This design was run with a modified .lib file in place of the original IHP SG13G2 PDK's. Gate delays, capacitances and power were changed (see the excerpt below), so these are not the results of the original IHP SG13G2. The PDK's .lef, .gds and wire RC files are unchanged.

--- src/rtl/sw_stream_unpacker.sv ---
// Parses header + packed payload records from a 128-bit FWFT stream and emits one character per cycle.
// Optional statistics counters (stat_seqs, stat_chars, stat_clr) are enabled by defining SW_UNPACK_STATS_EN.
module sw_stream_unpacker #(
    parameter int          CHAR_BITS = 2,
    parameter logic [7:0]  MAGIC     = 8'h5A
) (
    input  logic                 clk,
    input  logic                 rst,
    input  logic                 s_rdy,
    input  logic [127:0]         s_data,
    output logic                 s_en,
    output logic                 out_valid,
    output logic [CHAR_BITS-1:0] out_char,
    output logic                 out_last,
    output logic [15:0]          out_seq_id,
    input  logic                 out_ready,
    output logic                 hdr_err,
    output logic                 busy
`ifdef SW_UNPACK_STATS_EN
    ,
    input  logic                 stat_clr,
    output logic [31:0]          stat_seqs,
    output logic [31:0]          stat_chars
`endif
);

    localparam int CPW   = 128 / CHAR_BITS;
    localparam int IDX_W = $clog2(CPW);
    localparam logic [IDX_W-1:0] LAST_IDX = IDX_W'(CPW - 1);

    typedef enum logic [1:0] {IDLE, EMIT, FETCH} state_t;

    state_t             state_reg;
    logic [127:0]       shift_reg;
    logic [IDX_W-1:0]   idx_reg;
    logic [31:0]        remaining_reg;
    logic [15:0]        seq_id_reg;
    logic               hdr_err_reg;
    logic               valid_reg;
    logic               last_reg;

    logic               hs;
    logic               word_done;
    logic               is_final;
    logic               magic_ok;
    logic [31:0]        hdr_len;

    assign hs        = valid_reg && out_ready;
    assign word_done = (idx_reg == LAST_IDX);
    assign is_final  = (remaining_reg == 32'd1);
    assign magic_ok  = (s_data[127:120] == MAGIC);
    assign hdr_len   = s_data[31:0];

    // In EMIT the next word is popped only by the handshake that exhausts the current one.
    always_comb begin
        s_en = 1'b0;
        case (state_reg)
            IDLE:    s_en = s_rdy;
            FETCH:   s_en = s_rdy;
            EMIT:    s_en = hs && !is_final && word_done && s_rdy;
            default: s_en = 1'b0;
        endcase
    end

    always_ff @(posedge clk or negedge rst) begin
        if (!rst) begin
            state_reg     <= IDLE;
            shift_reg     <= '0;
            idx_reg       <= '0;
            remaining_reg <= '0;
            seq_id_reg    <= '0;
            hdr_err_reg   <= 1'b0;
            valid_reg     <= 1'b0;
            last_reg      <= 1'b0;
        end else begin
            hdr_err_reg <= 1'b0;
            case (state_reg)
                IDLE: begin
                    if (s_en) begin
                        if (!magic_ok) begin
                            hdr_err_reg <= 1'b1;
                        end else if (hdr_len != 32'd0) begin
                            seq_id_reg    <= s_data[47:32];
                            remaining_reg <= hdr_len;
                            state_reg     <= FETCH;
                        end
                    end
                end
                FETCH: begin
                    if (s_en) begin
                        shift_reg <= s_data;
                        idx_reg   <= '0;
                        valid_reg <= 1'b1;
                        last_reg  <= is_final;
                        state_reg <= EMIT;
                    end
                end
                EMIT: begin
                    if (hs) begin
                        remaining_reg <= remaining_reg - 32'd1;
                        if (is_final) begin
                            shift_reg <= shift_reg >> CHAR_BITS;
                            valid_reg <= 1'b0;
                            last_reg  <= 1'b0;
                            state_reg <= IDLE;
                        end else begin
                            last_reg <= (remaining_reg == 32'd2);
                            if (!word_done) begin
                                shift_reg <= shift_reg >> CHAR_BITS;
                                idx_reg   <= idx_reg + 1'b1;
                            end else if (s_rdy) begin
                                shift_reg <= s_data;
                                idx_reg   <= '0;
                            end else begin
                                valid_reg <= 1'b0;
                                state_reg <= FETCH;
                            end
                        end
                    end
                end
                default: begin
                    valid_reg <= 1'b0;
                    last_reg  <= 1'b0;
                    state_reg <= IDLE;
                end
            endcase
        end
    end

    assign out_valid  = valid_reg;
    assign out_char   = shift_reg[CHAR_BITS-1:0];
    assign out_last   = last_reg;
    assign out_seq_id = seq_id_reg;
    assign hdr_err    = hdr_err_reg;
    assign busy       = (state_reg != IDLE);

`ifdef SW_UNPACK_STATS_EN
    logic [31:0] stat_seqs_reg;
    logic [31:0] stat_chars_reg;

    // Clear wins over a same-cycle increment.
    always_ff @(posedge clk or negedge rst) begin
        if (!rst) begin
            stat_seqs_reg  <= '0;
            stat_chars_reg <= '0;
        end else if (stat_clr) begin
            stat_seqs_reg  <= '0;
            stat_chars_reg <= '0;
        end else if (hs) begin
            stat_chars_reg <= stat_chars_reg + 32'd1;
            if (is_final) begin
                stat_seqs_reg <= stat_seqs_reg + 32'd1;
            end
        end
    end

    assign stat_seqs  = stat_seqs_reg;
    assign stat_chars = stat_chars_reg;
`endif

endmodule

--- config.mk ---
export PLATFORM = ihp-sg13g2
export DESIGN_NAME = sw_stream_unpacker
export DESIGN_NICKNAME = d
export VERILOG_FILES = /design/src/rtl/sw_stream_unpacker.sv
export SDC_FILE = /design/constraint.sdc
export NUM_CORES = 1
export LEC_CHECK = 0
export ABC_AREA = 1
export BUFFER_PORTS_ARGS = -buffer_cell sg13g2_buf_2
export CAP_MARGIN = 10
export CORE_ASPECT_RATIO = 0.5
export CORE_MARGIN = 24
export CORE_UTILIZATION = 53
export DETAILED_ROUTE_END_ITERATION = 10
export GPL_TIMING_DRIVEN = 1
export LIB_FILES = /design/modified/sg13g2_stdcell_typ_1p20V_25C.lib
export PLACE_DENSITY = 0.78
export SYNTH_ARGS = -nofsm -noshare
export SYNTH_HDL_FRONTEND = slang
export SYNTH_SLANG_ARGS = --single-unit
--- constraint.sdc ---
create_clock -name clk -period 1.5 [get_ports clk]
set_clock_uncertainty 0.1 [all_clocks]
set_input_delay 0.15 -clock clk [delete_from_list [all_inputs] [get_ports clk]]
set_output_delay 0.15 -clock clk [all_outputs]
set_load 0.05 [all_outputs]
--- ihp-sg13g2_excerpts/config.mk ---
# Some lines of ihp-sg13g2/config.mk
# The design's config.mk overrides what is set with ?=.
export DONT_USE_CELLS += \
sg13g2_lgcp_1 \
sg13g2_sighold \
sg13g2_slgcp_1 \
sg13g2_dfrbp_2
export CORE_MARGIN ?= 17.5
export PLACE_DENSITY ?= 0.65
export MIN_ROUTING_LAYER    ?= Metal2
export MAX_ROUTING_LAYER    ?= Metal5
--- ihp-sg13g2_excerpts/tech.lef ---
# Some lines of ihp-sg13g2/lef/sg13g2_tech.lef
LAYER Metal1
  TYPE ROUTING ;
  DIRECTION HORIZONTAL ;
  PITCH 0.42 ;
  WIDTH 0.16 ;
END Metal1
LAYER Metal2
  TYPE ROUTING ;
  DIRECTION VERTICAL ;
  PITCH 0.48 ;
  WIDTH 0.20 ;
END Metal2
LAYER Metal3
  TYPE ROUTING ;
  DIRECTION HORIZONTAL ;
  PITCH 0.42 ;
  WIDTH 0.20 ;
END Metal3
LAYER Metal4
  TYPE ROUTING ;
  DIRECTION VERTICAL ;
  PITCH 0.48 ;
  WIDTH 0.20 ;
END Metal4
LAYER Metal5
  TYPE ROUTING ;
  DIRECTION HORIZONTAL ;
  PITCH 0.42 ;
  WIDTH 0.20 ;
END Metal5
# Some lines of ihp-sg13g2/lef/sg13g2_stdcell.lef
SITE CoreSite
  CLASS CORE ;
  SIZE 0.48 BY 3.78 ;
END CoreSite
--- ihp-sg13g2_excerpts/setRC.tcl ---
# Some lines of ihp-sg13g2/setRC.tcl
# kohm/um and pF/um, for estimates until the routed wires are extracted.
set_layer_rc -layer Metal2 -resistance 2.53519E-03 -capacitance 1.69121E-04
set_layer_rc -layer Metal3 -resistance 1.54329E-03 -capacitance 1.82832E-04
set_layer_rc -layer Metal4 -resistance 6.31424E-04 -capacitance 1.66454E-04
set_layer_rc -layer Metal5 -resistance 6.84051E-04 -capacitance 8.57431E-05
set_wire_rc -signal -resistance 2.07259E-03 -capacitance 1.73072E-04
set_wire_rc -clock -resistance 2.48603E-03 -capacitance 1.44812E-04
--- ihp-sg13g2_excerpts/modified/cells.lib ---
/* modified .lib: these are not the original PDK's values */
/* An excerpt, not the whole library; the values are the modified ones that the flow read. Cells:
   for some kinds of gate, the type with the most instances after synthesis of run 1. It also covers
   part of the worst setup path after synthesis of run 1. Delay tables are given for some arcs of
   that path, cut to the rows and columns near its slews and loads. Further tables are examples,
   with their first few index points only. Everything else is left out. */
/* /design/modified/sg13g2_stdcell_typ_1p20V_25C.lib (modified) */
library (sg13g2_stdcell_typ_1p20V_25C) {
  delay_model : table_lookup;
  capacitive_load_unit (1,pf);
  leakage_power_unit : "1pW";
  time_unit : "1ns";
  voltage_unit : "1V";
  nom_voltage : 1.2;
  power_lut_template (POWER_7x7ds1) {
    variable_1 : input_transition_time;
    variable_2 : total_output_net_capacitance;
  }
  lu_table_template (TIMING_DELAY_7x7ds1) {
    variable_1 : input_net_transition;
    variable_2 : total_output_net_capacitance;
  }
  power_lut_template (passive_POWER_7x1ds1) {
    variable_1 : input_transition_time;
  }
  cell (sg13g2_a21oi_1) {
    area : 9.072;
    cell_leakage_power : 146.531;
    pin (Y) {
      direction : "output";
      function : "!((A1*A2)+B1)";
      max_capacitance : 0.3;
      timing () {
        related_pin : "A1";
        timing_sense : negative_unate;
        timing_type : combinational;
        cell_rise (TIMING_DELAY_7x7ds1) {
          index_1 ("0.0186, 0.0966");
          index_2 ("0.001, 0.0234");
          values ( \
            "0.0426883, 0.16262", \
            "0.0661095, 0.192157" \
          );
        }
      }
    }
    pin (A1) {
      direction : "input";
      capacitance : 0.00382768;
      rise_capacitance : 0.00379212;
      fall_capacitance : 0.00386324;
    }
    pin (A2) {
      direction : "input";
      capacitance : 0.00387285;
      rise_capacitance : 0.00393169;
      fall_capacitance : 0.00381401;
    }
    pin (B1) {
      direction : "input";
      capacitance : 0.00365543;
      rise_capacitance : 0.00374498;
      fall_capacitance : 0.00356589;
    }
  }
  cell (sg13g2_buf_1) {
    area : 7.2576;
    pin (X) {
      direction : "output";
      function : "A";
      max_capacitance : 0.3;
      timing () {
        related_pin : "A";
        timing_sense : positive_unate;
        timing_type : combinational;
        cell_fall (TIMING_DELAY_7x7ds1) {
          index_1 ("0.0186, 0.0966, 0.174");
          index_2 ("0.001, 0.0234, 0.039");
          values ( \
            "0.0637649, 0.130548, 0.172757", \
            "0.103432, 0.171985, 0.214273", \
            "0.127559, 0.197791, 0.240212" \
          );
        }
      }
    }
    pin (A) {
      direction : "input";
      capacitance : 0.00190125;
      rise_capacitance : 0.00192589;
      fall_capacitance : 0.0018766;
    }
  }
  cell (sg13g2_buf_8) {
    area : 23.5872;
    cell_leakage_power : 1045.96;
    pin (X) {
      direction : "output";
      function : "A";
      max_capacitance : 2.4;
    }
    pin (A) {
      direction : "input";
      capacitance : 0.00719526;
      rise_capacitance : 0.00731543;
      fall_capacitance : 0.00707508;
    }
  }
  cell (sg13g2_dfrbpq_1) {
    area : 48.9888;
    cell_leakage_power : 888.298;
    pin (Q) {
      direction : "output";
      function : "IQ";
      max_capacitance : 0.3;
      timing () {
        related_pin : "CLK";
        timing_sense : non_unate;
        timing_type : rising_edge;
        cell_rise (TIMING_DELAY_7x7ds1) {
          index_1 ("0.0186, 0.0966");
          index_2 ("0.001, 0.0234");
          values ( \
            "0.162564, 0.230418", \
            "0.201638, 0.27009" \
          );
        }
      }
    }
    pin (CLK) {
      direction : "input";
      capacitance : 0.00299125;
      rise_capacitance : 0.0032069;
      fall_capacitance : 0.00273967;
      internal_power () {
        rise_power (passive_POWER_7x1ds1) {
          index_1 ("0.0186, 0.0966");
          values ( \
            "0.00751182, 0.00724914" \
          );
        }
      }
    }
    pin (D) {
      direction : "input";
      capacitance : 0.00153319;
      rise_capacitance : 0.00152229;
      fall_capacitance : 0.0015441;
    }
    pin (RESET_B) {
      direction : "input";
      capacitance : 0.00549359;
      rise_capacitance : 0.00550432;
      fall_capacitance : 0.00548465;
    }
    ff (IQ,IQN) {
      clear : "RESET_B'";
      clocked_on : "CLK";
      next_state : "D";
    }
  }
  cell (sg13g2_inv_1) {
    area : 5.4432;
    cell_leakage_power : 92.6147;
    pin (Y) {
      direction : "output";
      function : "!(A)";
      max_capacitance : 0.3;
      timing () {
        related_pin : "A";
        timing_sense : negative_unate;
        timing_type : combinational;
        cell_rise (TIMING_DELAY_7x7ds1) {
          index_1 ("0.0186, 0.0966");
          index_2 ("0.001, 0.0234, 0.039");
          values ( \
            "0.01748, 0.0721624, 0.108916", \
            "0.0338584, 0.108272, 0.146491" \
          );
        }
      }
    }
    pin (A) {
      direction : "input";
      capacitance : 0.00252336;
      rise_capacitance : 0.0025689;
      fall_capacitance : 0.00247782;
    }
  }
  cell (sg13g2_mux2_1) {
    area : 18.144;
    cell_leakage_power : 418.776;
    pin (X) {
      direction : "output";
      function : "(!S*A0)+(S*A1)";
      max_capacitance : 0.3;
      timing () {
        related_pin : "A0";
        timing_sense : positive_unate;
        timing_type : combinational;
        cell_rise (TIMING_DELAY_7x7ds1) {
          index_1 ("0.0186, 0.0966");
          index_2 ("0.001, 0.0234");
          values ( \
            "0.0653205, 0.123709", \
            "0.0946831, 0.153347" \
          );
        }
      }
    }
    pin (A0) {
      direction : "input";
      capacitance : 0.00247469;
      rise_capacitance : 0.00251248;
      fall_capacitance : 0.00243689;
    }
    pin (A1) {
      direction : "input";
      capacitance : 0.0025673;
      rise_capacitance : 0.00260494;
      fall_capacitance : 0.00252966;
    }
    pin (S) {
      direction : "input";
      capacitance : 0.00449478;
      rise_capacitance : 0.00453597;
      fall_capacitance : 0.00445359;
    }
  }
  cell (sg13g2_nand2_1) {
    area : 7.2576;
    cell_leakage_power : 86.1203;
    pin (Y) {
      direction : "output";
      function : "!(A*B)";
      max_capacitance : 0.3;
    }
    pin (A) {
      direction : "input";
      capacitance : 0.00343426;
      rise_capacitance : 0.00348389;
      fall_capacitance : 0.00338462;
    }
    pin (B) {
      direction : "input";
      capacitance : 0.00354396;
      rise_capacitance : 0.00368428;
      fall_capacitance : 0.00340364;
    }
  }
  cell (sg13g2_nand2_2) {
    area : 10.8864;
    pin (Y) {
      direction : "output";
      function : "!(A*B)";
      max_capacitance : 0.6;
      timing () {
        related_pin : "A";
        timing_sense : negative_unate;
        timing_type : combinational;
        cell_fall (TIMING_DELAY_7x7ds1) {
          index_1 ("0.0186, 0.0966, 0.174");
          index_2 ("0.001, 0.0468, 0.078");
          values ( \
            "0.026371, 0.122063, 0.185236", \
            "0.046231, 0.161391, 0.225331", \
            "0.0574364, 0.195551, 0.263414" \
          );
        }
      }
    }
    pin (A) {
      direction : "input";
      capacitance : 0.00665403;
      rise_capacitance : 0.00676422;
      fall_capacitance : 0.00654385;
    }
    pin (B) {
      direction : "input";
      capacitance : 0.00679862;
      rise_capacitance : 0.00708325;
      fall_capacitance : 0.006514;
    }
  }
  cell (sg13g2_nor2_1) {
    area : 7.2576;
    cell_leakage_power : 137.653;
    pin (Y) {
      direction : "output";
      function : "!(A+B)";
      max_capacitance : 0.3;
      timing () {
        related_pin : "B";
        timing_sense : negative_unate;
        timing_type : combinational;
        cell_rise (TIMING_DELAY_7x7ds1) {
          index_1 ("0.0186, 0.0966, 0.174, 0.3294");
          index_2 ("0.0234, 0.039, 0.0648, 0.108");
          values ( \
            "0.147738, 0.22702, 0.357441, 0.575905", \
            "0.178805, 0.258175, 0.389099, 0.607931", \
            "0.208075, 0.288578, 0.419439, 0.638215", \
            "0.259482, 0.348308, 0.483331, 0.70263" \
          );
        }
      }
      internal_power () {
        related_pin : "B";
        rise_power (POWER_7x7ds1) {
          index_1 ("0.0186, 0.0966");
          index_2 ("0.001, 0.0234, 0.039");
          values ( \
            "0.00171762, 0.00203889, 0.00204082", \
            "0.00165348, 0.00184412, 0.00187143" \
          );
        }
      }
    }
    pin (A) {
      direction : "input";
      capacitance : 0.00288865;
      rise_capacitance : 0.00286157;
      fall_capacitance : 0.00291572;
    }
    pin (B) {
      direction : "input";
      capacitance : 0.00277311;
      rise_capacitance : 0.00284313;
      fall_capacitance : 0.00270307;
    }
  }
  cell (sg13g2_nor2_2) {
    area : 10.8864;
    pin (Y) {
      direction : "output";
      function : "!(A+B)";
      max_capacitance : 0.3;
      timing () {
        related_pin : "B";
        timing_sense : negative_unate;
        timing_type : combinational;
        cell_rise (TIMING_DELAY_7x7ds1) {
          index_1 ("0.0186, 0.0966, 0.174");
          index_2 ("0.001, 0.0234");
          values ( \
            "0.0273336, 0.0873991", \
            "0.0453947, 0.117253", \
            "0.0546885, 0.142219" \
          );
        }
      }
    }
    pin (A) {
      direction : "input";
      capacitance : 0.00551315;
      rise_capacitance : 0.00546972;
      fall_capacitance : 0.00555659;
    }
    pin (B) {
      direction : "input";
      capacitance : 0.0053241;
      rise_capacitance : 0.00546356;
      fall_capacitance : 0.00518463;
    }
  }
  cell (sg13g2_nor3_1) {
    area : 9.072;
    pin (Y) {
      direction : "output";
      function : "!(A+B+C)";
      max_capacitance : 0.3;
      timing () {
        related_pin : "A";
        timing_sense : negative_unate;
        timing_type : combinational;
        cell_rise (TIMING_DELAY_7x7ds1) {
          index_1 ("0.0186, 0.0966, 0.174");
          index_2 ("0.001, 0.0234, 0.039");
          values ( \
            "0.0675546, 0.24253, 0.362685", \
            "0.0900592, 0.266626, 0.387158", \
            "0.103726, 0.285721, 0.406441" \
          );
        }
      }
    }
    pin (A) {
      direction : "input";
      capacitance : 0.00286043;
      rise_capacitance : 0.00282162;
      fall_capacitance : 0.00289923;
    }
    pin (B) {
      direction : "input";
      capacitance : 0.00287115;
      rise_capacitance : 0.00286202;
      fall_capacitance : 0.00288029;
    }
    pin (C) {
      direction : "input";
      capacitance : 0.00275382;
      rise_capacitance : 0.00282737;
      fall_capacitance : 0.00268027;
    }
  }
  cell (sg13g2_o21ai_1) {
    area : 9.072;
    cell_leakage_power : 165.898;
    pin (Y) {
      direction : "output";
      function : "!((A1+A2)*B1)";
      max_capacitance : 0.3;
      timing () {
        related_pin : "A1";
        timing_sense : negative_unate;
        timing_type : combinational;
        cell_rise (TIMING_DELAY_7x7ds1) {
          index_1 ("0.0186, 0.0966, 0.174");
          index_2 ("0.001, 0.0234");
          values ( \
            "0.0568153, 0.190083", \
            "0.0810461, 0.217627", \
            "0.0968014, 0.2412" \
          );
        }
      }
      internal_power () {
        related_pin : "B1";
        rise_power (POWER_7x7ds1) {
          index_1 ("0.0186, 0.0966, 0.174");
          index_2 ("0.001, 0.0234, 0.039");
          values ( \
            "0.00167436, 0.0021821, 0.00217457", \
            "0.00152273, 0.00194875, 0.00198728", \
            "0.00166932, 0.00180573, 0.00194054" \
          );
        }
      }
    }
    pin (A1) {
      direction : "input";
      capacitance : 0.003911;
      rise_capacitance : 0.00401845;
      fall_capacitance : 0.00380355;
    }
    pin (A2) {
      direction : "input";
      capacitance : 0.0038751;
      rise_capacitance : 0.00409195;
      fall_capacitance : 0.00365825;
    }
    pin (B1) {
      direction : "input";
      capacitance : 0.00372317;
      rise_capacitance : 0.00382756;
      fall_capacitance : 0.00361878;
    }
  }
  cell (sg13g2_xor2_1) {
    area : 14.5152;
    cell_leakage_power : 243.958;
    pin (X) {
      direction : "output";
      function : "(A^B)";
      max_capacitance : 0.3;
      timing () {
        related_pin : "A";
        timing_sense : non_unate;
        timing_type : combinational;
        cell_rise (TIMING_DELAY_7x7ds1) {
          index_1 ("0.0186, 0.0966");
          index_2 ("0.001, 0.0234, 0.039");
          values ( \
            "0.0869148, 0.282187, 0.415929", \
            "0.129263, 0.331175, 0.465352" \
          );
        }
      }
    }
    pin (A) {
      direction : "input";
      capacitance : 0.00608999;
      rise_capacitance : 0.00616247;
      fall_capacitance : 0.00601749;
    }
    pin (B) {
      direction : "input";
      capacitance : 0.00544375;
      rise_capacitance : 0.00552978;
      fall_capacitance : 0.00535772;
    }
  }
}
# results with the modified .lib
### Yosys cells after proc, flatten, opt, wreduce, memory -nomap -nowiden

Index checks and enable logic that the tools add are counted.

| word-level totals | value |
|---|---|
| output and inout bits | 23 |
| bits in latches | 0 |
| word-level logic and storage cells | 85 |
| bits of input ports | 132 |
| memory bits (read-only) | 0 |
| memories | 0 |
| register bits | 187 |
| memory bits (writable) | 0 |

| cells by class | value |
|---|---|
| bitwise gates (word level) | 1 |
| equality and inequality tests | 16 |
| multiply operators | 0 |
| divide/modulo/power cells | 0 |
| order comparisons | 0 |
| shift operators | 0 |
| $add $sub $neg | 2 |
| multiplexer cells | 40 |
| reduce and logical (&&, ||, !) cells | 18 |

Operators with widths:

| operator | number |
|---|---|
| $mux W128 | 5 |
| $pmux W128 S2 | 1 |
| $mux W32 | 4 |
| $pmux W32 S2 | 1 |
| $eq A32 B1 Y1 const B | 1 |
| $eq A32 B2 Y1 const B | 1 |
| $reduce_bool A32 Y1 | 1 |
| $sub A32 B1 Y32 const B | 1 |
| $mux W6 | 5 |
| $mux W2 | 8 |
| $reduce_and A5 Y1 | 3 |
| $ne A2 B2 Y1 const B | 6 |
| $pmux W6 S2 | 1 |
| $mux W1 | 11 |
| $ne A3 B3 Y1 const B | 3 |
| $eq A8 B7 Y1 const B | 1 |
| $reduce_and A4 Y1 | 2 |
| $reduce_and A7 Y1 | 1 |
| $add A6 B1 Y6 const B | 1 |
| $eq A6 B6 Y1 const B | 1 |
| $pmux W1 S3 | 2 |
| $pmux W2 S3 | 1 |
| $reduce_bool A2 Y1 | 3 |
| $logic_and A1 B1 Y1 | 4 |
| 9 further kinds | 9 |

### Longest topological paths before layout

Gate-level depths: netlist of run 1.

| logic depth | value |
|---|---|
| depth in word-level cells | 8 |
| gate-level depth with buffers | 17 |
| mapped depth without buffers | 13 |

### Least setup slack after synthesis of run 1

OpenSTA, ideal clock, no wires.

| timing path | value |
|---|---|
| path type | register to output |
| start point | register idx_reg[0] |
| end point | output port s_en |
| arrival | 1215 ps |
| cell stages (with the launch flop) | 11 |
| path slack | 35 ps |
| data required time | 1250 ps |
| buffers on the path | 2 |
| cells stage by stage | dfrbpq_1 > nand2_2 > nor2_2 > nand2_2 > nor2_2 > nand2_2 > nor3_1 > nor2b_1 > buf_4 > buf_1 > nor2_1 |

| on the way | value |
|---|---|
| word-level cells in the longest chain between the ends | 4 |

RTL lines:

| what | RTL line | RTL |
|---|---|---|
| start, declared | 35 | `logic [IDX_W-1:0] idx_reg;` |
| start signal, assigned | 110 | `idx_reg <= idx_reg + 1'b1;` |
| $eq A6 B6 Y1 | 49 | `assign word_done = (idx_reg == LAST_IDX);` |
| $logic_and A1 B1 Y1 (2 in a row) | 60 | `EMIT: s_en = hs && !is_final && word_done && s_rdy;` |
| $pmux W1 S2 | 57 | `case (state_reg)` |
| end, declared | 11 | `output logic s_en,` |

No other way between the ends.

### Final worst setup path of run 1

| timing path | value |
|---|---|
| start point | register remaining_reg[24] |
| end point | register shift_reg[1] |

| on the way | value |
|---|---|
| word-level cells in the longest chain between the ends | 8 |
| elaborated cells between the ends (all ways) | 12 |
| classes of those cells | 3 x eq/ne; 4 x mux; 5 x reduce/logical |

RTL lines:

| what | RTL line | RTL |
|---|---|---|
| start, declared | 36 | `logic [31:0] remaining_reg;` |
| start signal, assigned | 84 | `remaining_reg <= hdr_len;` |
| start signal, assigned | 100 | `remaining_reg <= remaining_reg - 32'd1;` |
| $eq A32 B1 Y1 * | 50 | `assign is_final = (remaining_reg == 32'd1);` |
| $logic_not A1 Y1 | 60 |  |
| $logic_and A1 B1 Y1 (3 in a row) | 60 |  |
| $pmux W1 S2 | 57 |  |
| $ne A2 B2 Y1 (no line) | n/a |  |
| $reduce_and A4 Y1 (no line) | n/a |  |
| end signal, assigned | 91 | `shift_reg <= s_data;` |
| end signal, assigned | 102 | `shift_reg <= shift_reg >> CHAR_BITS;` |
| end signal, assigned | 109 | `shift_reg <= shift_reg >> CHAR_BITS;` |
| end, declared | 34 | `logic [127:0] shift_reg;` |

Every way passes the cells marked *; elsewhere a longest branch is shown, timed or not. The select of a mux whose other input is x is not followed.
A chain may end at the register's enable or synchronous reset.

### Cells and area after synthesis of run 1, for the excerpt's cell types

Instances and area:

| cell | number | area of all instances (µm²) |
|---|---|---|
| nor2_1 | 432 | 3135.3 |
| nand2_1 | 188 | 1364.4 |
| dfrbpq_1 | 187 | 9160.9 |
| inv_1 | 180 | 979.8 |
| o21ai_1 | 176 | 1596.7 |
| nor2_2 | 56 | 609.6 |
| buf_8 | 34 | 802.0 |
| a21oi_1 | 23 | 208.7 |
| nor3_1 | 12 | 108.9 |
| buf_1 | 11 | 79.8 |
| mux2_1 | 8 | 145.2 |
| nand2_2 | 7 | 76.2 |
| xor2_1 | 2 | 29.0 |
| other types (16) | 134 | 1654.4 |
| total | 1450 | 19950.8 |

### Worst setup path after synthesis of run 1, arc by arc

OpenSTA, ideal clock, no wires.

| launch | value |
|---|---|
| path type | register to output |
| launch clock arrival | 0.0000 ns |

Arcs:

| cell | timing arc | edges | slew at the input (ns) | fanout | load capacitance (pF) | cell delay (ns) |
|---|---|---|---|---|---|---|
| dfrbpq_1 | CLK -> Q | rise -> rise | 0.0000 | 4 | 0.0164 | 0.1996 |
| nand2_2 | A -> Y | rise -> fall | 0.0791 | 3 | 0.0120 | 0.0685 |
| nor2_2 | B -> Y | fall -> rise | 0.0546 | 2 | 0.0093 | 0.0600 |
| nand2_2 | A -> Y | rise -> fall | 0.0545 | 3 | 0.0120 | 0.0607 |
| nor2_2 | B -> Y | fall -> rise | 0.0508 | 2 | 0.0093 | 0.0589 |
| nand2_2 | A -> Y | rise -> fall | 0.0540 | 4 | 0.0145 | 0.0661 |
| nor3_1 | A -> Y | fall -> rise | 0.0570 | 1 | 0.0028 | 0.0931 |
| nor2b_1 | A -> Y | rise -> fall | 0.0710 | 1 | 0.0030 | 0.0371 |
| buf_4 | A -> X | fall -> fall | 0.0240 | 10 | 0.0278 | 0.1012 |
| buf_1 | A -> X | fall -> fall | 0.0436 | 10 | 0.0262 | 0.1515 |
| nor2_1 | B -> Y | fall -> rise | 0.1069 | 1 | 0.0500 | 0.3180 |

| at the end point | value |
|---|---|
| arrival | 1.2148 ns |
| data required time | 1.2500 ns |
| path slack | 0.0352 ns |

# results with the modified .lib
==> metrics, run 1 <==
DR WL Metal4 16.37 mm; maximum VDD drop 20,950 µV; total global routing overflow 0; Max transition margin 83.28%; Antenna Cells 0; die footprint 0.05970 mm²; data required time at the worst endpoint 1690 ps; Post-Syn Instances 1,450; clock latency on the worst-skew pair 450 ps; prevailing post-synth register cell sg13g2_dfrbpq_1; setup slack of the critical path after layout -479.2 ps; syn nets 1,582; worst-path cell with the longest stage delay sg13g2_dfrbpq_2; number of well-tap cells placed 0; max-fanout violation count 1; period utilization 131.9%; layout filler cell count 828; final core utilization 84.92%; total I/O pin count 155; violated checks fanout limit, setup timing; number of clock buffers inserted by TritonCTS 49; DR pass1 iterations 5; commonest non-fill, non-tap cell in the layout sg13g2_nor2_1; layout net count 2,196; worst min path class primary input to register; power density relative to cell area 850.2 mW/mm²; number of distinct library cell variants in the gate-level netlist after synthesis 29; arrival time of data at the critical path endpoint 2170 ps; buffer depth of the longest clock path 3; setup repair after global routing missed its margin true; vias per std cell 7.116; global-route wire length before repair 93.92 mm; slew of the pin with the lowest slew margin 419.1 ps; share of final-layout standard cells stronger than drive strength 1 35.70%; average wire per cell in the routed design 37.91 µm; post-synthesis to final-layout area growth 54.35%; via count of the first global-routing pass 12,860; compound-cell area share of the yosys netlist 9.538%; CTS H-tree lvls 5; nature of the critical path startpoint register; # Max-Cap Violations 0; dpl hpwl 32.71 mm; overall die width 322.4 µm; cell chain of the critical path nor2_2 -> nand2_2 -> nor2b_2 -> nand3_1 -> nor3_2 -> buf_2 -> nor2b_2 -> nor2_2 -> nor2_2 -> nor2_2 -> buf_2 -> buf_8 -> buf_8 -> nor2_1 -> nor2_1; Leakage 1152 nW; number of placement rows 35; highest-count cells in the layout ignoring fill and taps sg13g2_nor2_1, sg13g2_buf_1, sg13g2_nor2_2; combined area of all synthesized cells 0.01995 mm²; total routed wire length on the Metal2 layer 35.23 mm; Yosys reg bits 187; category of the critical setup timing path register to register; GRT Util Overall 13.37%; number of warning messages in the yosys log 1; xor/xnor share of the synthesized area 0.2183%; total area of multi-input combinational cells 0.009232 mm²; number of sinks on the clock net 187; status finished, violations left; Worst Hold Launch s_data[9]; r2r startpoint remaining_reg[24]$_DFFE_PN0P_; Final Hold Fails 0; height of the die 185.2 µm; Crit. End Element register; peak fanout along the critical path 6; Fin Setup TNS -57,720 ps; Starting Density 55.02%; number of flip-flops under the largest register name 128; I/O Buffers 154; pin count of the biggest net entering global routing 17; final number of setup-violating endpoints 184; minimum clock period after layout 1979 ps; launch point of the critical path remaining_reg[24]$_DFFE_PN0P_; number of design-rule violations left by the first detailed-router iteration 2,195; number of vias after detailed routing 14,710; aggregate routed wire length 78.36 mm; stage delay of the slowest cell on the critical path 210 ps; clock tree from TritonCTS done; number of remaining DRC errors 0; clock root buffer sg13g2_buf_8; Worst-path clk slew 40 ps; wire length on Metal3 26.42 mm; number of max-slew violations in the final report 0; Syn Area/Cell 13.76 µm²; fraction of the yosys area taken by sequential cells 45.92%; Antenna Violating Nets Remaining 0; synthesized-area fraction occupied by and/or/nand/nor cells 30.64%; combinational family with the most area after synthesis simple AND/OR/NAND/NOR gates; share of synthesized area spent on multiplexers 0.7275%; cell seen most often among critical-path stages sg13g2_nor2_2; Routability Congestion 0.4876; area of the core 0.03626 mm²; initial antenna violation count 0; register area 0.009177 mm²; upper clock frequency limit 0.5053 GHz
## where the power goes
part	internal [W]	total (W)	switching (W)
logic	0.00640	0.0131	0.00670
registers	0.00658	0.00783	0.00125
clock network	0.00340	0.00525	0.00186
## stage by stage
step	setup slack, ps	instances	total power (W)	area, µm²	hold slack [ps]
global route	-549.3	2067	0.02692	30790	29.30
floorplan	35.19	1450	0.01428	19950	150.9
finish	-479.2	2067	0.02618	30790	15.48
detailed placement	-300.8	1824	0.01366	22140	187.5
global placement	-218.0	1824	0.01328	22140	184.3
CTS	-330.2	2048	0.02220	28950	0.5930
## cell type report
| class | instances | share of cell area [%] |
|---|---|---|
| sequential | 187 | 29.80 |
| multi-input combinational | 994 | 29.98 |
| inverter | 184 | 3.353 |
| clock buffer | 54 | 5.120 |
| timing repair buffer | 648 | 31.75 |
## cells in the mapped netlist (8+ instances only)
cell	number	area, µm²
sg13g2_nor2_2	56	609.6
sg13g2_nand3_1	11	99.79
sg13g2_a22oi_1	9	97.64
sg13g2_buf_8	34	802.0
sg13g2_mux2_1	8	145.2
sg13g2_nand2_1	188	1364
sg13g2_a21oi_1	23	208.7
sg13g2_buf_2	20	181.4
sg13g2_nor3_1	12	108.9
sg13g2_nand4_1	8	87.09
sg13g2_inv_1	180	979.8
sg13g2_nor2_1	432	3135
sg13g2_buf_4	13	188.7
sg13g2_nor2b_1	26	235.9
sg13g2_dfrbpq_1	187	9161
sg13g2_o21ai_1	176	1597
sg13g2_nor4_1	18	196.0
sg13g2_nand2b_1	9	81.65
sg13g2_buf_1	11	79.83
## worst paths after layout
check	endpoint	cells past startpoint	slack (ps)
max	shift_reg[1]$_DFFE_PN0P_	15	-480
min	shift_reg[9]$_DFFE_PN0P_	6	20
max reg2reg	shift_reg[1]$_DFFE_PN0P_	15	-480
min reg2reg	shift_reg[98]$_DFFE_PN0P_	2	220
max in group asynchronous	idx_reg[0]$_DFFE_PN0P_	3	620
min in group asynchronous	shift_reg[75]$_DFFE_PN0P_	2	150
## layer usage
layer   up-vias  part of all wire [%]  global-route usage (%)
Metal5        -                  0.43                 0.01147
Metal4       66                    21                   3.239
Metal3     1945                    34                   16.53
Metal2     6828                    45                   36.34
Metal1     5870                     -                       -
## critical path: cells and delay by family (launching register included)
kind	cells	cell delay (ps)
buf+inv	4	530
flops	1	210
simple gates	11	980
## cell families after synthesis
kind of cell,after synthesis
multiplexers,8
buffers and inverters,269
AND/OR/NAND/NOR,775
flip-flops,187
XOR/XNOR,3
AO/OA/AOI/OAI,208
## what timing repair did
action,CTS,global route
endpoints found under the hold margin,151,0
setup endpoints to repair,160,188
gates resized for setup,356,281
setup buffers,86,43
hold buffers,119,0
pin swaps,50,99
No activity file was read; power rests on OpenSTA's default activity.
==> run 2, diff against run 1 <==
CORE_MARGIN = unset   (was 24)
MAX_ROUTING_LAYER = Metal4   (was unset)
TNS_END_PERCENT = 100   (was unset)
# results with the modified .lib
==> run 2 against run 1 <==
Effect of this change:
- the run still ends with fanout limit, setup timing unresolved
- maximum frequency decreased by 12%
- via count increased by 3.5%
- sequential share of layout area shrank 0.88 points
==> metrics, run 2 (same netlist as run 1, synthesis figures left out) <==
status finished, violations left; violated checks fanout limit, setup timing; Gate power share 53.0% (+3.0 points); clock tree from TritonCTS done; global-route wire length before repair 101.4 mm (+7.9%); Max transition margin 84.47% (+1.2 points); highest-utilization routing layer at the global route stage Metal2; overall die width 309.4 µm (-4.0%); cell internal power dissipation 0.01741 W (+6.3%); height of the die 172.2 µm (-7.0%); initial antenna violation count 0 (unchanged); Antenna Cells 0 (unchanged); setup repair after global routing missed its margin true; GR Layer Usage Metal4 5.403% (+2.2 points); layout filler cell count 710 (-14%); DR pass1 iterations 6 (+1); power density relative to cell area 884.1 mW/mm² (+4.0%); CTS H-tree lvls 5 (unchanged); worst min path class primary input to register; Antenna Violating Nets Remaining 0 (unchanged); maximum VDD drop 16,780 µV (-20%); Final Hold Fails 0 (unchanged); total routed wire length on the Metal2 layer 35.77 mm (+1.5%); Routability Congestion 0.5987 (+23%); depth of the worst register-to-register path 15 (unchanged); # Max-Cap Violations 0 (unchanged); setup slack of the critical path after layout -740.7 ps (-261.5 ps); sequential share of power 28.1% (-1.8 points); endpoint of the worst register-to-register path shift_reg[22]$_DFFE_PN0P_; number of design-rule violations left by the first detailed-router iteration 2,240 (+2.1%); GRT Util Overall 22.72% (+9.3 points); die footprint 0.05327 mm² (-11%); number of placement rows 35 (unchanged); pin count of the biggest net entering global routing 17 (unchanged); number of sinks on the clock net 187 (unchanged); r2r startpoint remaining_reg[7]$_DFFE_PN0P_; DR WL Metal4 19.20 mm (+17%); Metal2 demand-to-capacity share in global routing 44.28% (+7.9 points); wire length on Metal3 29.32 mm (+11%); period utilization 149.4% (+17 points); category of the critical setup timing path register to register; average wire per cell in the routed design 40.74 µm (+7.5%); number of max-slew violations in the final report 0 (unchanged); number of vias after detailed routing 15,230 (+3.5%); clock latency on the worst-skew pair 450 ps (about the same); commonest non-fill, non-tap cell in the layout sg13g2_nor2_2; Fin Setup TNS -89,130 ps (-31,400 ps); Clock power frac 18.9% (-1.2 points); vias per std cell 7.360 (+3.4%); slew of the pin with the lowest slew margin 389.4 ps (-29.74 ps); via count of the first global-routing pass 13,330 (+3.7%); number of well-tap cells placed 0 (unchanged); Starting Density 55.02% (unchanged); data required time at the worst endpoint 1700 ps (about the same); share of final-layout standard cells stronger than drive strength 1 39.49% (+3.8 points); number of clock buffers inserted by TritonCTS 49 (unchanged); reg2reg setup slack -740 ps (-260 ps); switching share of total power 37.94% (+0.51 points); clock root buffer sg13g2_buf_8; number of remaining DRC errors 0 (unchanged); max-fanout violation count 1 (unchanged); total global routing overflow 0 (unchanged); post-synthesis to final-layout area growth 59.07%; dpl hpwl 31.13 mm (-4.8%); buffer depth of the longest clock path 3 (unchanged); peak fanout along the critical path 8 (+2); minimum clock period after layout 2241 ps (+261.5 ps); I/O Buffers 154 (unchanged); aggregate routed wire length 84.28 mm (+7.6%); final number of setup-violating endpoints 187 (+1.6%); layout net count 2,198 (+0.091%); highest-count cells in the layout ignoring fill and taps sg13g2_nor2_2, sg13g2_nor2_1, sg13g2_buf_1; Tot Pwr 0.02806 W (+7.2%); sw power 0.01065 W (+8.6%); nature of the critical path startpoint register; total I/O pin count 155 (unchanged); Crit. End Element register; arrival time of data at the critical path endpoint 2440 ps (+270 ps); critical path capture point shift_reg[22]$_DFFE_PN0P_; upper clock frequency limit 0.4463 GHz (-12%); Worst-path clk slew 40 ps (about the same); area of the core 0.03626 mm² (unchanged); Leakage 1129 nW (-2.0%); global-route Metal3 utilization 19.40% (+2.9 points); launch point of the critical path remaining_reg[7]$_DFFE_PN0P_; number of flip-flops under the largest register name 128 (unchanged)
-- run 2: changes by cell type in the layout (fill, tap and decap cells not counted), moves of 5 or more --
cell	change
sg13g2_nor2b_1	+12
sg13g2_nand2_1	-7
sg13g2_nor2_2	+64
sg13g2_buf_1	-10
sg13g2_nand2_2	+7
sg13g2_buf_16	+19
sg13g2_nor2_1	-64
sg13g2_nor2b_2	-12
sg13g2_buf_4	-5
-- run 2: power groups by stage --
stage | combinational (W) | sequential, W | clock [W]
final | 0.0149 | 0.00790 | 0.00530
after global routing | 0.0153 | 0.00796 | 0.00542
after CTS | 0.0113 | 0.00738 | 0.00494
after detailed placement | 0.00627 | 0.00734 | 0
after global placement | 0.00600 | 0.00729 | 0
after floorplan | 0.00691 | 0.00737 | 0
-- run 2: per-stage QoR --
step	hold slack, ps	std cells	util [%]	worst slack [ps]	instance area (µm²)
after global routing	40.81	2069	87.52	-770.7	31740
final	51.18	2069	87.52	-740.7	31740
after floorplan	150.9	1450	-	35.19	19950
after detailed placement	192.5	1824	61.03	-224.7	22130
after CTS	3.011	2057	83.22	-355.0	30180
after global placement	187.7	1824	61.03	-165.6	22130
-- run 2: worst min-delay path by stage --
stage / start / to / slack (ps) / depth (start not counted)
6_report: s_data[5] / remaining_reg[5]$_DFFE_PN0P_ / 50 / 5
2_1_floorplan: rst / hdr_err$_DFF_PN0_ / 150 / 0
4_1_cts: s_data[2] / shift_reg[2]$_DFFE_PN0P_ / 3 / 6
3_5_place_dp: shift_reg[116]$_DFFE_PN0P_ / shift_reg[116]$_DFFE_PN0P_ / 190 / 2
3_3_place_gp: shift_reg[127]$_DFFE_PN0P_ / shift_reg[127]$_DFFE_PN0P_ / 190 / 2
5_1_grt: s_data[0] / shift_reg[0]$_DFFE_PN0P_ / 40 / 6
-- run 2: final cells by class --
type | count | area (µm²) | area share, %
inverters | 184 | 1038 | 3.270
multi-input cells | 994 | 9448 | 29.77
repair buffers | 650 | 10490 | 33.07
flip-flops and latches | 187 | 9179 | 28.92
clock buffers | 54 | 1577 | 4.968
-- run 2: metal layers --
metal / share of wire, % / vias to the layer above
Metal3: 35 / 2302
Metal1: - / 5887
Metal4: 23 / 0
Metal5: 0 / -
Metal2: 42 / 7038
-- run 2: timing repair --
action	4_1_cts	5_1_grt
gates cloned	0	0
pin swaps	113	128
setup endpoints to repair	164	189
endpoints found under the hold margin	146	8
setup buffers	65	41
hold buffers	116	4
resized for setup	464	307
-- run 2: worst max-delay path: stages (launching register included) --
cell and delay, ps:
sg13g2_dfrbpq_2 210, sg13g2_nor2_2 80, sg13g2_nand3_1 200, sg13g2_nor2_2 130, sg13g2_nand2_2 90, sg13g2_nor3_2 110
sg13g2_buf_2 160, sg13g2_nor2b_1 50, sg13g2_nor2_2 50, sg13g2_nor2_2 40, sg13g2_nor2_2 180, sg13g2_inv_4 110
sg13g2_buf_8 130, sg13g2_buf_16 110, sg13g2_nor2_1 190, sg13g2_nor2_1 140
==> run 3, diff against run 2 <==
CELL_PAD_IN_SITES_DETAIL_PLACEMENT = 1   (was unset)
CELL_PAD_IN_SITES_GLOBAL_PLACEMENT = 2   (was unset)
CORE_UTILIZATION = 34   (was 53)
CTS_BUF_LIST = sg13g2_buf_4 sg13g2_buf_8   (was unset)
PLACE_DENSITY = unset   (was 0.78)
PLACE_DENSITY_LB_ADDON = 0.1   (was unset)
# results with the modified .lib
==> run 3 against run 2 <==
Effect of this change:
- non-clock buffer count is 19 higher
- largest power group unchanged
- the run still ends with fanout limit, setup timing unresolved
- hold slack worse by 20 ps
- first-iteration DRC count down 82%
- routed wire length is 41% lower
- sequential cell count is the same
- combinational power shrank 20%
- sequential power shrank 6.5%
- maximum frequency up 22%
- count of clock-buffer cells in the layout unchanged
==> metrics, run 3 (same netlist as run 1, synthesis figures left out) <==
number of cells traversed by the worst hold path 5 (unchanged); Gate power share 51.0% (-2.0 points); peak fanout along the critical path 8 (unchanged); Clock power frac 17.4% (-1.5 points); Final Hold Fails 0 (unchanged); clock tree from TritonCTS done; total global routing overflow 0 (unchanged); average wire per cell in the routed design 23.91 µm (-41%); number of clock buffers inserted by TritonCTS 49 (unchanged); worst min path class primary input to register; Worst-path clk slew 40 ps (about the same); worst hold slack after final layout 31.58 ps (-19.61 ps); commonest non-fill, non-tap cell in the layout sg13g2_nor2_1; Fin Setup TNS -36,640 ps (+52,490 ps); period utilization 122.7% (-27 points); global-route wire length before repair 78.45 mm (-23%); overall die width 377.6 µm (+22%); sw power 0.007408 W (-30%); upper clock frequency limit 0.5432 GHz (+22%); # Max-Cap Violations 0 (unchanged); Routability Congestion 0.5932 (-0.92%); max-fanout violation count 1 (unchanged); number of flip-flops under the largest register name 128 (unchanged); total I/O pin count 155 (unchanged); Antenna Cells 0 (unchanged); share of final-layout standard cells stronger than drive strength 1 31.94% (-7.5 points); minimum clock period after layout 1841 ps (-399.7 ps); setup repair after global routing missed its margin true; GRT Util Overall 11.49% (-11 points); r2r startpoint remaining_reg[26]$_DFFE_PN0P_; highest-count cells in the layout ignoring fill and taps sg13g2_nor2_1, sg13g2_buf_1, sg13g2_nor2_2; DR pass1 iterations 4 (-2); initial antenna violation count 0 (unchanged); pin count of the biggest net entering global routing 17 (unchanged); clock root buffer sg13g2_buf_8; die footprint 0.07789 mm² (+46%); buffer depth of the longest clock path 3 (unchanged); data required time at the worst endpoint 1660 ps (-40 ps); number of placement rows 44 (+26%); post-synthesis to final-layout area growth 52.11%; number of max-slew violations in the final report 0 (unchanged); number of vias after detailed routing 10,790 (-29%); power density relative to cell area 771.3 mW/mm² (-13%); cell internal power dissipation 0.01600 W (-8.1%); I/O Buffers 154 (unchanged); layout net count 2,217 (+0.86%); dpl hpwl 36.49 mm (+17%); Antenna Violating Nets Remaining 0 (unchanged); Max transition margin 87.20% (+2.7 points); vias per std cell 5.167 (-30%); switching share of total power 31.65% (-6.3 points); sequential share of power 31.6% (+3.5 points); instance count after placement with tap cells included 1,866 (+2.3%); height of the die 206.3 µm (+20%); via count of the first global-routing pass 12,140 (-8.9%); category of the critical setup timing path register to register; Crit. End Element register; maximum VDD drop 15,500 µV (-7.6%); number of well-tap cells placed 0 (unchanged); CTS H-tree lvls 5 (unchanged); slew of the pin with the lowest slew margin 320.9 ps (-68.51 ps); number of remaining DRC errors 0 (unchanged); number of design-rule violations left by the first detailed-router iteration 409 (-82%); Starting Density 35.05% (-20 points); number of sinks on the clock net 187 (unchanged); final number of setup-violating endpoints 174 (-7.0%); aggregate routed wire length 49.93 mm (-41%); depth of the worst register-to-register path 17 (+2); launch point of the critical path remaining_reg[26]$_DFFE_PN0P_; status finished, violations left; setup slack of the critical path after layout -341.0 ps (+399.7 ps); arrival time of data at the critical path endpoint 2000 ps (-440 ps); clock latency on the worst-skew pair 380 ps (-70 ps); area of the core 0.05692 mm² (+57%); Worst Hold Launch s_data[12]; violated checks fanout limit, setup timing; Leakage 2374 nW (+110%); nature of the critical path startpoint register; post-route insts no fill 2,088 (+0.92%)
[run 3: cell count changes in the layout (fill, tap and decap cells not counted), sizes merged]
cell and change:
buf +27, dlygate4sd3 -7, dlygate4sd2 -1
[run 3: area by class of cell]
| type | count | area (µm²) |
|---|---|---|
| flip-flops and latches | 187 | 9170 |
| repair buffers | 669 | 9985 |
| multi-input cells | 994 | 8940 |
| inverters | 184 | 1025 |
| clock buffers | 54 | 1228 |
| fillers | 3864 | 26570 |
[run 3: final timing paths]
| kind | end | slack [ps] |
|---|---|---|
| min in group asynchronous | idx_reg[3]$_DFFE_PN0P_ | 200 |
| hold / removal | remaining_reg[12]$_DFFE_PN0P_ | 30 |
| setup reg to reg | shift_reg[105]$_DFFE_PN0P_ | -340 |
| max in group asynchronous | shift_reg[54]$_DFFE_PN0P_ | 620 |
| setup / recovery | shift_reg[105]$_DFFE_PN0P_ | -340 |
| hold reg to reg | shift_reg[82]$_DFFE_PN0P_ | 200 |
[run 3: power groups by stage]
stage / combinational [W] / clock (W) / sequential [W]
5_1_grt: 0.0129 / 0.00436 / 0.00756
6_report: 0.0119 / 0.00407 / 0.00739
3_5_place_dp: 0.00661 / 0 / 0.00734
3_3_place_gp: 0.00639 / 0 / 0.00730
2_1_floorplan: 0.00691 / 0 / 0.00737
4_1_cts: 0.0107 / 0.00415 / 0.00734
[run 3: metal layers]
layer,track usage [%],wire [µm],vias up
Metal1,-,-,5913
Metal2,21.52,29800,4813
Metal3,12.57,19720,62
Metal4,0.08828,413,0
Metal5,-,0,-
[run 3: what timing repair did]
item / in CTS / in global routing
pin swaps: 68 / 85
setup buffers: 49 / 23
gates resized for setup: 370 / 208
hold buffers: 108 / 3
endpoints found under the hold margin: 125 / 6
endpoints found under the setup margin: 172 / 189
[run 3: metrics by stage]
step | total power, W | utilization, % | setup WS (ps) | instance area [µm²]
6_report | 0.02341 | 53.32 | -341.0 | 30350
3_3_place_gp | 0.01369 | 39.42 | -271.4 | 22440
5_1_grt | 0.02486 | 53.32 | -517.2 | 30350
3_5_place_dp | 0.01396 | 39.44 | -441.4 | 22450
2_1_floorplan | 0.01428 | - | 35.19 | 19950
4_1_cts | 0.02223 | 50.94 | -309.2 | 28990
[run 3: critical path, cell delays in order (launching register included)]
cell and delay [ps]:
sg13g2_dfrbpq_2 200, sg13g2_nor2_2 70, sg13g2_nand2_2 60, sg13g2_nor2b_2 90, sg13g2_nand3_1 110, sg13g2_buf_1 110, sg13g2_nor3_2 100, sg13g2_nor2_2 50
sg13g2_nor2_2 140, sg13g2_buf_8 150, sg13g2_buf_16 90, sg13g2_buf_16 80, sg13g2_buf_16 100, sg13g2_buf_16 100, sg13g2_nand2_1 50, sg13g2_o21ai_1 40
sg13g2_nor2_2 50, sg13g2_nor2_2 40
